File: src/rtl/swc_sequencer.sv
// Host-side initiator for the Swc: expands one load/run request into the LD0/LD1/LD2[/CCU|CCD] stream.
// Optional WAIT watchdog is compiled in when SWC_SEQ_TIMEOUT_EN is defined.

`ifndef Swc_NOP
`define Swc_NOP 4'h0
`endif
`ifndef Swc_LD0
`define Swc_LD0 4'h1
`endif
`ifndef Swc_LD1
`define Swc_LD1 4'h2
`endif
`ifndef Swc_LD2
`define Swc_LD2 4'h3
`endif
`ifndef Swc_CCU
`define Swc_CCU 4'h4
`endif
`ifndef Swc_CCD
`define Swc_CCD 4'h5
`endif

module swc_sequencer #(
    parameter logic [15:0] TimeoutCycles = 16'd1024
) (
    input  logic        clock,
    input  logic        reset,
    input  logic [1:0]  cmd,
    input  logic [23:0] value,
    input  logic        cmd_valid,
    output logic        cmd_ready,
    input  logic        abort,
    input  logic        swc_ready,
    output logic [11:0] inst,
    output logic        inst_en,
    output logic        done,
    output logic        aborted,
    output logic        busy
);

    typedef enum logic [2:0] {
        S_IDLE,
        S_LD0,
        S_LD1,
        S_LD2,
        S_GO,
        S_WAIT,
        S_STOP
    } state_t;

    localparam logic [1:0] CMD_SET  = 2'b00;
    localparam logic [1:0] CMD_RUND = 2'b10;
    localparam logic [1:0] CMD_RSVD = 2'b11;

    state_t      state_reg, state_next;
    logic [1:0]  cmd_reg, cmd_next;
    logic [23:0] value_reg, value_next;
    logic        grace_reg, grace_next;
    logic [11:0] inst_next;
    logic        inst_en_next;
    logic        done_next;
    logic        aborted_next;
    logic        timeout_hit;

`ifdef SWC_SEQ_TIMEOUT_EN
    logic [15:0] wd_reg, wd_next;

    always_comb begin
        wd_next = wd_reg;
        if (state_reg == S_GO) begin
            wd_next = '0;
        end else if (state_reg == S_WAIT) begin
            wd_next = wd_reg + 16'd1;
        end
    end

    // Fires on the edge that completes the TimeoutCycles-th WAIT cycle.
    assign timeout_hit = (state_reg == S_WAIT) && (wd_reg == TimeoutCycles - 16'd1);

    always_ff @(posedge clock or posedge reset) begin
        if (reset) begin
            wd_reg <= '0;
        end else begin
            wd_reg <= wd_next;
        end
    end
`else
    logic unused_timeout;
    assign unused_timeout = ^TimeoutCycles;
    assign timeout_hit    = 1'b0;
`endif

    always_comb begin
        state_next   = state_reg;
        cmd_next     = cmd_reg;
        value_next   = value_reg;
        grace_next   = 1'b0;
        inst_next    = {`Swc_NOP, 8'h00};
        inst_en_next = 1'b0;
        done_next    = 1'b0;
        aborted_next = 1'b0;
        case (state_reg)
            S_IDLE: begin
                if (cmd_valid && cmd_ready) begin
                    if (cmd == CMD_RSVD) begin
                        done_next    = 1'b1;
                        aborted_next = 1'b1;
                    end else begin
                        cmd_next     = cmd;
                        value_next   = value;
                        state_next   = S_LD0;
                        inst_next    = {`Swc_LD0, value[7:0]};
                        inst_en_next = 1'b1;
                    end
                end
            end
            S_LD0: begin
                state_next   = S_LD1;
                inst_next    = {`Swc_LD1, value_reg[15:8]};
                inst_en_next = 1'b1;
            end
            S_LD1: begin
                state_next   = S_LD2;
                inst_next    = {`Swc_LD2, value_reg[23:16]};
                inst_en_next = 1'b1;
            end
            S_LD2: begin
                if (cmd_reg == CMD_SET) begin
                    state_next = S_IDLE;
                    done_next  = 1'b1;
                end else begin
                    state_next   = S_GO;
                    inst_next    = {(cmd_reg == CMD_RUND) ? `Swc_CCD : `Swc_CCU, 8'h00};
                    inst_en_next = 1'b1;
                end
            end
            S_GO: begin
                // First WAIT cycle ignores swc_ready while the Swc drops it.
                state_next = S_WAIT;
                grace_next = 1'b1;
            end
            S_WAIT: begin
                if (abort) begin
                    state_next   = S_STOP;
                    inst_en_next = 1'b1;
                end else if (!grace_reg && swc_ready) begin
                    state_next = S_IDLE;
                    done_next  = 1'b1;
                end else if (timeout_hit) begin
                    state_next   = S_STOP;
                    inst_en_next = 1'b1;
                end
            end
            S_STOP: begin
                state_next   = S_IDLE;
                done_next    = 1'b1;
                aborted_next = 1'b1;
            end
            default: begin
                state_next = S_IDLE;
            end
        endcase
    end

    always_ff @(posedge clock or posedge reset) begin
        if (reset) begin
            state_reg <= S_IDLE;
            cmd_reg   <= CMD_SET;
            value_reg <= '0;
            grace_reg <= 1'b0;
            inst      <= {`Swc_NOP, 8'h00};
            inst_en   <= 1'b0;
            done      <= 1'b0;
            aborted   <= 1'b0;
            busy      <= 1'b0;
            cmd_ready <= 1'b1;
        end else begin
            state_reg <= state_next;
            cmd_reg   <= cmd_next;
            value_reg <= value_next;
            grace_reg <= grace_next;
            inst      <= inst_next;
            inst_en   <= inst_en_next;
            done      <= done_next;
            aborted   <= aborted_next;
            busy      <= (state_next != S_IDLE);
            // Held low during the done cycle so the next accept lands one cycle later.
            cmd_ready <= (state_next == S_IDLE) && !done_next;
        end
    end

endmodule

File: config.mk
export PLATFORM = asap7
export DESIGN_NAME = swc_sequencer
export DESIGN_NICKNAME = d
export VERILOG_FILES = /design/src/rtl/swc_sequencer.sv
export SDC_FILE = /design/constraint.sdc
export NUM_CORES = 1
export LEC_CHECK = 0
export ABC_AREA = 0
export BUFFER_PORTS_ARGS = -buffer_cell BUFx2_ASAP7_75t_R
export CAP_MARGIN = 20
export CORE_ASPECT_RATIO = 2
export CORE_MARGIN = 2
export CORE_UTILIZATION = 58
export CORNER = TC
export CTS_BUF_LIST = BUFx4_ASAP7_75t_R
export DETAILED_ROUTE_END_ITERATION = 16
export MAX_ROUTING_LAYER = M5
export PLACE_DENSITY = 0.83
export REMOVE_ABC_BUFFERS = 1
export SLEW_MARGIN = 20
export SYNTH_ARGS = -nofsm -noshare
export SYNTH_HDL_FRONTEND = slang
export SYNTH_SLANG_ARGS = --single-unit
File: constraint.sdc
# times in ps, capacitances in fF
create_clock -name clock -period 550 [get_ports clock]
set_clock_uncertainty 10 [all_clocks]
set_input_delay 27.5 -clock clock [delete_from_list [all_inputs] [get_ports clock]]
set_output_delay 27.5 -clock clock [all_outputs]
set_load 3 [all_outputs]
# Word level (Yosys, flattened, before mapping)
# Cells that the tools add are included.
# W data, S select, Z words.
dict set report word_totals {
  register_bits 47
  output_inout_bits 17
  elab_cells 54
}
dict set report classes {
  n_eq_ne 8
  muxes 24
  bitwise_logic 1
  n_reduce_logical 11
}
# cell n
set ops {}
lappend ops {{$pmux W11 S4} 1}
lappend ops {{$mux W9} 2}
lappend ops {{$pmux W3 S6} 1}
lappend ops {{$mux W3} 5}
lappend ops {{$mux W1} 11}
lappend ops {{$mux W11} 1}
lappend ops {{$eq A3 B3 Y1 const B} 3}
lappend ops {{$pmux W1 S4} 2}
lappend ops {{$eq A3 B2 Y1 const B} 2}
lappend ops {{$logic_not A3 Y1} 2}
lappend ops {{$eq A2 B2 Y1 const B} 2}
lappend ops {{$eq A3 B1 Y1 const B} 1}
lappend ops {{$logic_and A1 B1 Y1} 3}
lappend ops {{$reduce_and A3 Y1} 1}
lappend ops {{$reduce_bool A3 Y1} 1}
lappend ops {{$logic_not A1 Y1} 2}
lappend ops {{$logic_not A2 Y1} 1}
lappend ops {{$pmux W1 S2} 1}
lappend ops {{$reduce_or A2 Y1} 1}
lappend ops {{$not A1 Y1} 1}

# Logic depth before layout (Yosys ltp)
# Gate-level depths: netlist (run 1).
dict set report depth {
  word_depth 7
  ltp_mapped 6
  mapped_depth_nobuf 4
}

# Worst setup path after synthesis (run 1)
# No wires, ideal clock.
dict set report synth_path {
  kind {flip-flop to flip-flop}
  start {reg state_reg[2]}
  end {reg cmd_ready}
  arrival_ps 200.8
  path_slack_ps 314.9
  path_stages_with_launch 6
  path_buffers 1
  synth_period_minus_slack_ps 235.1
  cell_sequence {DFFASRHQNx1 > BUFx6f > NAND3x2 > OR3x1 > OA21x2 > AND5x1}
}
dict set report synth_via {
  elab_chain_cells 5
}
# item line_no
set synth_rtl {}
lappend synth_rtl {{from (decl)} 55} ;# state_t state_reg, state_next;
lappend synth_rtl {{from (signal assigned)} 178} ;# state_reg <= state_next;
lappend synth_rtl {{$mux W3 (on tied branches)} {146, 105}}
lappend synth_rtl {{$mux W3 (on tied branches)} {143, 104}}
lappend synth_rtl {{$pmux W3 S6} 102} ;# case (state_reg)
lappend synth_rtl {{$logic_not A3 Y1} 188} ;# cmd_ready <= (state_next == S_IDLE) && !done_next;
lappend synth_rtl {{$logic_and A1 B1 Y1 *} 188}
lappend synth_rtl {{to (signal assigned)} 188}
lappend synth_rtl {{to (decl)} 31} ;# output logic cmd_ready,
# Every way passes the cells marked *; elsewhere a longest branch is shown, timed or not.
# A chain may end at the register's enable or synchronous reset.

# Worst setup path after layout (run 1)
dict set report layout_path {
  start {reg state_reg[1]}
  end {reg cmd_ready}
}
# Same word-level chain as after synthesis.

==> impl_metrics.env, run 1 <==
export IMPL_grt_pass1_wl_um=813
export IMPL_num_vias=1834
export IMPL_pwr_share_seq_pct=43.5
export IMPL_antenna_cells=0
export IMPL_p_int_uw=234
export IMPL_ctsRootBufferMaster="BUFx4"
export IMPL_layout_area_seq_um2=14.4
export IMPL_io_pins=48
export IMPL_power_share_combinational_pct=44.1
export IMPL_vdd_ir_drop_max_uv=3490
export IMPL_cts_sinks=38
export IMPL_critPathKind="flop to flop"
export IMPL_portBuffers=46
export IMPL_slew_headroom_pct=39.2
export IMPL_initial_core_util_pct=60.7
export IMPL_nFillCells=216
export IMPL_post_drt_wl_per_cell_um=1.46
export IMPL_yosysTopAreaCellShare_pct=55.6
export IMPL_synth_area_leaders="DFFASRHQNx1 (56%), OA21x2 (7.9%), INVx1 (6.8%)"
export IMPL_m4_usage_pct=2.10
export IMPL_postCtsSetupBuffers=0
export IMPL_ctsHoldBuffers=28
export IMPL_insertion_delay_ps=55
export IMPL_drv_slew=0
export IMPL_multi_input_area_um2=8.28
export IMPL_cp_arrival_ps=381
export IMPL_gp_congestion=0.627
export IMPL_numCtsBuffers=5
export IMPL_rsz0062_at_grt="no"
export IMPL_cp_max_fo=28
export IMPL_final_cell_mix="BUFx2 (75), INVx1 (40), DFFASRHQNx1 (38), TIEHIx1 (38), OA21x2 (20)"
export IMPL_finalCritPeriodShare_pct=61.7
export IMPL_drt_wl_total_um=509
export IMPL_setup_violations=0
export IMPL_powerDensity_mw_per_mm2=10400
export IMPL_area_delta_synth_final_pct=33.3
export IMPL_die_w_um=8.72
export IMPL_r2r_cells=4
export IMPL_route_detailed_drc=0
export IMPL_worst_pin_slew_ps=195
export IMPL_yosys_warnings=1
export IMPL_p_clk_share_pct=12.5
export IMPL_hpwl_um=392
export IMPL_static_leakage_power_nw=22.4
export IMPL_clockBufferDepth=2
export IMPL_dieHeight_um=13.4
export IMPL_whs_path_depth=3
export IMPL_outcome="complete, no violations"
export IMPL_p_sw_share_pct=34.9
export IMPL_grt_max_degree=29
export IMPL_largest_register_ffs=16
export IMPL_syn_inst=169
export IMPL_finish_utilization_pct=81.0
export IMPL_clkTransAtPathRegs_ps=22
export IMPL_synth_area_um2=25.9
export IMPL_start_kind="flop"
export IMPL_switchingPower_uw=126
export IMPL_cts_tree="done"
export IMPL_postCtsResizedCells=0
export IMPL_overflow=0
export IMPL_min_path_type="primary input to flop"
export IMPL_busiest_layer="M3"
export IMPL_fin_nets=310
export IMPL_synth_yosys_seq_area_share_pct=55.6
export IMPL_antenna_violating_nets_post_route=0
export IMPL_synth_seq_cells=38
export IMPL_period_minus_slack_ps=340
export IMPL_grt_util_m2_pct=9.91
export IMPL_htreeDepth=2
export IMPL_setup_tns_ps=0
export IMPL_grtUsageTotal_pct=6.99
export IMPL_coreArea_um2=42.6
export IMPL_max_freq_mhz=2940
export IMPL_critPathRequiredTime_ps=591
export IMPL_drt_iter0_markers=26
export IMPL_synth_largest_area_cell="DFFASRHQNx1"
export IMPL_grt_use_m3_pct=11.0
export IMPL_drt_vias_per_instance=5.27
export IMPL_drive_above_1_share_pct=48.9
export IMPL_die_area_um2=117
export IMPL_critPathCaptureType="flop"
export IMPL_drv_cap=0
export IMPL_syn_avg_cell_area_um2=0.153
export IMPL_hold_violations=0
export IMPL_final_common_cell="BUFx2"
export IMPL_grt_pass1_vias=1839
export IMPL_synth_cell_type_count=25
export IMPL_firstDrtPassIters=4
export IMPL_num_rows=34
worst max-delay path: stages, from the launching register on:
cell         delay, ps
DFFASRHQNx1         99
AND3x1              39
AND4x1             110
AOI211x1            39
AND5x1              35
layout make-up:
| cell class | count | share of cell area, % |
|---|---|---|
| flip-flops and latches | 38 | 41.7 |
| multi-input cells | 77 | 24.0 |
| repair buffers | 76 | 16.1 |
| well taps | 68 | 5.75 |
| inverters | 42 | 5.41 |
| tie cells | 39 | 4.94 |
| clock buffers | 5 | 1.48 |
| clock inverters | 3 | 0.591 |
cell families after synthesis:
kind of cell / share of synthesized area, %
compound gates: 16.3
flops: 55.6
buf+inv: 12.0
simple gates: 15.7
other cells: 0.338
final timing paths:
path,start,end,slack [ps]
worst max-delay path,state_reg[1],cmd_ready,210
worst min-delay path,value[5],inst[5],3
worst max register to register,state_reg[1],cmd_ready,210
worst min register to register,value_reg[16],inst[0],60
max in group asynchronous,reset,cmd_ready,396
min in group asynchronous,reset,inst[6],14
cells in the mapped netlist:
library cell and count:
AND2x2 3, AND3x1 5, AND4x1 2, AND5x1 1, AO21x1 3, AO21x2 1
AO222x2 8, AOI211x1 1, BUFx2 2, BUFx3 1, BUFx6f 7, DFFASRHQNx1 38
INVx1 40, INVx2 2, NAND2x1 4, NAND3x1 1, NAND3x2 1, OA21x2 20
OAI21x1 2, OR2x2 17, OR3x1 5, OR4x1 2, OR4x2 1, TIEHIx1 1
TIELOx1 1
routing by layer:
layer	wire length [µm]	vias up	part of all wire [%]
M1	-	717	-
M2	160	979	31
M3	255	109	50
M4	50	29	9.8
M5	42	0	8.3
M6	0	0	0
M7	0	-	0
through the flow:
step	instance area (µm²)	power, mW	instances	hold WS [ps]	setup WS [ps]
after CTS	34.4	0.361	347	1.50	212
after floorplan	26.3	0.278	196	28.2	239
after detailed placement	31.7	0.312	311	47.8	209
after global routing	34.5	0.373	348	0.846	196
after global placement	31.7	0.309	311	47.8	217
final	34.5	0.360	348	3.04	210
power groups by stage:
stage	clock network, mW	registers, mW	logic, mW
after detailed placement	0	0.159	0.154
after floorplan	0	0.156	0.122
final	0.0449	0.156	0.159
after CTS	0.0454	0.156	0.159
after global placement	0	0.158	0.151
after global routing	0.0485	0.158	0.166
No activity file was read; power rests on OpenSTA's default activity.
==> run 2: changes to the inputs <==
--- a/config.mk
+++ b/config.mk
@@ -10,12 +10,12 @@
 export CAP_MARGIN = 20
 export CORE_ASPECT_RATIO = 2
 export CORE_MARGIN = 2
-export CORE_UTILIZATION = 58
+export CORE_UTILIZATION = 50
 export CORNER = TC
 export CTS_BUF_LIST = BUFx4_ASAP7_75t_R
 export DETAILED_ROUTE_END_ITERATION = 16
 export MAX_ROUTING_LAYER = M5
-export PLACE_DENSITY = 0.83
+export PLACE_DENSITY = 0.76
 export REMOVE_ABC_BUFFERS = 1
 export SLEW_MARGIN = 20
 export SYNTH_ARGS = -nofsm -noshare
==> constraint.sdc (replaced) <==
# times in ps, capacitances in fF
create_clock -name clock -period 280 [get_ports clock]
set_clock_uncertainty 10 [all_clocks]
set_input_delay 14 -clock clock [delete_from_list [all_inputs] [get_ports clock]]
set_output_delay 14 -clock clock [all_outputs]
set_load 3 [all_outputs]
==> run 2 against run 1 <==
Sequential share of layout area down 2.7 points. Sequential power is 88% higher. Count of clock-buffer cells in the layout grew 1. Die area up 9.8%. Wire length up 5.1%. Via count increased by 4.9%. Global-route usage decreased by 0.065 points.
==> impl_metrics.env, run 2 (synthesized netlist as in run 1, its figures left out) <==
export IMPL_place_inst=325
export IMPL_grt_use_m3_pct=11.1
export IMPL_holdCritStartpoint="value[20]"
export IMPL_grt_max_degree=27
export IMPL_crit_start="state_reg[0]"
export IMPL_numCtsBuffers=5
export IMPL_rsz0062_at_grt="no"
export IMPL_htreeDepth=2
export IMPL_postCtsSetupBuffers=0
export IMPL_switchingPower_uw=249
export IMPL_final_cells=382
export IMPL_final_common_cell="BUFx2"
export IMPL_antenna_violating_nets_post_route=0
export IMPL_num_vias=1923
export IMPL_period_minus_slack_ps=254
export IMPL_min_path_type="primary input to flop"
export IMPL_cp_arrival_ps=281
export IMPL_busiest_layer="M3"
export IMPL_pwr_share_seq_pct=40.4
export IMPL_drt_wl_total_um=535
export IMPL_critPathCaptureType="flop"
export IMPL_grt_util_m2_pct=10.1
export IMPL_die_w_um=9.09
export IMPL_postCtsResizedCells=0
export IMPL_overflow=0
export IMPL_grtUsageTotal_pct=6.93
export IMPL_clockBufferDepth=2
export IMPL_p_sw_share_pct=34.1
export IMPL_num_rows=37
export IMPL_cts_tree="done"
export IMPL_m4_usage_pct=2.00
export IMPL_post_drt_wl_per_cell_um=1.40
export IMPL_insertion_delay_ps=56
export IMPL_powerDensity_mw_per_mm2=19800
export IMPL_r2r_start="state_reg[0]"
export IMPL_io_pins=48
export IMPL_rrSetupSlack_ps=26
export IMPL_critPathRequiredTime_ps=307
export IMPL_nFillCells=274
export IMPL_vdd_ir_drop_max_uv=7580
export IMPL_dieHeight_um=14.2
export IMPL_drv_slew=0
export IMPL_finalCritPeriodShare_pct=90.9
export IMPL_pre_cts_slack_ps=24.9
export IMPL_grt_pass1_wl_um=864
export IMPL_layout_area_seq_um2=14.4
export IMPL_gp_congestion=0.568
export IMPL_firstDrtPassIters=3
export IMPL_p_clk_share_pct=12.5
export IMPL_hpwl_um=409
export IMPL_critPathKind="flop to flop"
export IMPL_portBuffers=46
export IMPL_multi_input_area_um2=8.28
export IMPL_final_cell_mix="BUFx2 (95), INVx1 (40), DFFASRHQNx1 (38), TIEHIx1 (38), OA21x2 (20)"
export IMPL_power_share_combinational_pct=47.1
export IMPL_worst_pin_slew_ps=114
export IMPL_drive_above_1_share_pct=53.6
export IMPL_drt_iter0_markers=30
export IMPL_grt_pass1_vias=1904
export IMPL_die_area_um2=129
export IMPL_start_kind="flop"
export IMPL_initial_core_util_pct=51.6
export IMPL_clkTransAtPathRegs_ps=23
export IMPL_crit_end="cmd_ready"
export IMPL_cp_max_fo=8
export IMPL_rr_endpoint="cmd_ready"
export IMPL_layout_setup_ws_ps=25.6
export IMPL_static_leakage_power_nw=25.0
export IMPL_largest_register_ffs=16
export IMPL_coreArea_um2=50.2
export IMPL_fin_nets=338
export IMPL_r2r_cells=4
export IMPL_ctsRootBufferMaster="BUFx4"
export IMPL_cts_sinks=38
export IMPL_outcome="complete, no violations"
export IMPL_p_int_uw=481
export IMPL_slew_headroom_pct=64.4
export IMPL_max_freq_mhz=3930
export IMPL_drt_vias_per_instance=5.03
export IMPL_setup_violations=0
export IMPL_area_delta_synth_final_pct=42.6
export IMPL_drv_cap=0
export IMPL_antenna_cells=0
export IMPL_hold_violations=0
export IMPL_route_detailed_drc=0
[run 2: cell types whose count changed in the layout (fill, tap and decap cells not counted)]
cell    delta
BUFx2     +20
BUFx3      +7
INVx3      -2
BUFx4      +1
BUFx6f     +1
INVx2      +1
[run 2: per-layer routing]
metal  up-vias  part of all wire [%]  routed length (µm)
M7           -                     0                   0
M6           0                     0                   0
M5           0                   6.2                  33
M4          28                   7.9                  42
M3          89                    52                 276
M2        1033                    34                 182
M1         773                     -                   -
[run 2: layout make-up]
class / count / share of cell area (%)
Multi-Input combinational cell: 77 / 22.4
Clock inverter: 2 / 0.316
Timing Repair Buffer: 104 / 21.1
Inverter: 42 / 5.06
Tie cell: 39 / 4.62
Clock buffer: 6 / 1.66
Sequential cell: 38 / 39.0
Tap cell: 74 / 5.85
[run 2: power groups by stage]
stage / sequential [mW] / combinational, mW / clock [mW]
2_1_floorplan: 0.306 / 0.240 / 0
3_3_place_gp: 0.298 / 0.328 / 0
3_5_place_dp: 0.300 / 0.330 / 0
4_1_cts: 0.295 / 0.344 / 0.0928
5_1_grt: 0.298 / 0.361 / 0.0971
6_report: 0.294 / 0.343 / 0.0915
[run 2: how the worst min path moves through the flow]
stage | end | slack, ps | cells past startpoint
6_report | value_reg[20] | 0.7 | 4
5_1_grt | value_reg[19] | 0.09 | 4
4_1_cts | value_reg[19] | 0.4 | 4
3_5_place_dp | value_reg[18] | 33 | 2
3_3_place_gp | value_reg[18] | 32 | 2
2_1_floorplan | cmd_reg[0] | 15 | 1
[run 2: stage by stage]
| stage | instance area (µm²) | power [mW] | hold slack [ps] | utilization [%] | TNS, ps |
|---|---|---|---|---|---|
| final | 36.9 | 0.729 | 0.720 | 73.6 | 0 |
| after CTS | 36.6 | 0.732 | 0.386 | 73.0 | 0 |
| after floorplan | 26.3 | 0.546 | 14.7 | - | -527 |
| after detailed placement | 32.6 | 0.630 | 33.3 | 65.0 | 0 |
| after global routing | 36.9 | 0.756 | 0.0932 | 73.6 | 0 |
| after global placement | 32.6 | 0.626 | 31.8 | 65.0 | 0 |
[run 2: critical path, cell delays in order, from the launching register on]
cell	delay, ps
DFFASRHQNx1	78
BUFx3	35
AND3x1	39
AOI211x1	28
AND5x1	44
[run 2: repair_timing]
action,CTS,global route
setup endpoints to repair,0,0
hold endpoints to repair,42,4
hold buffers,45,4
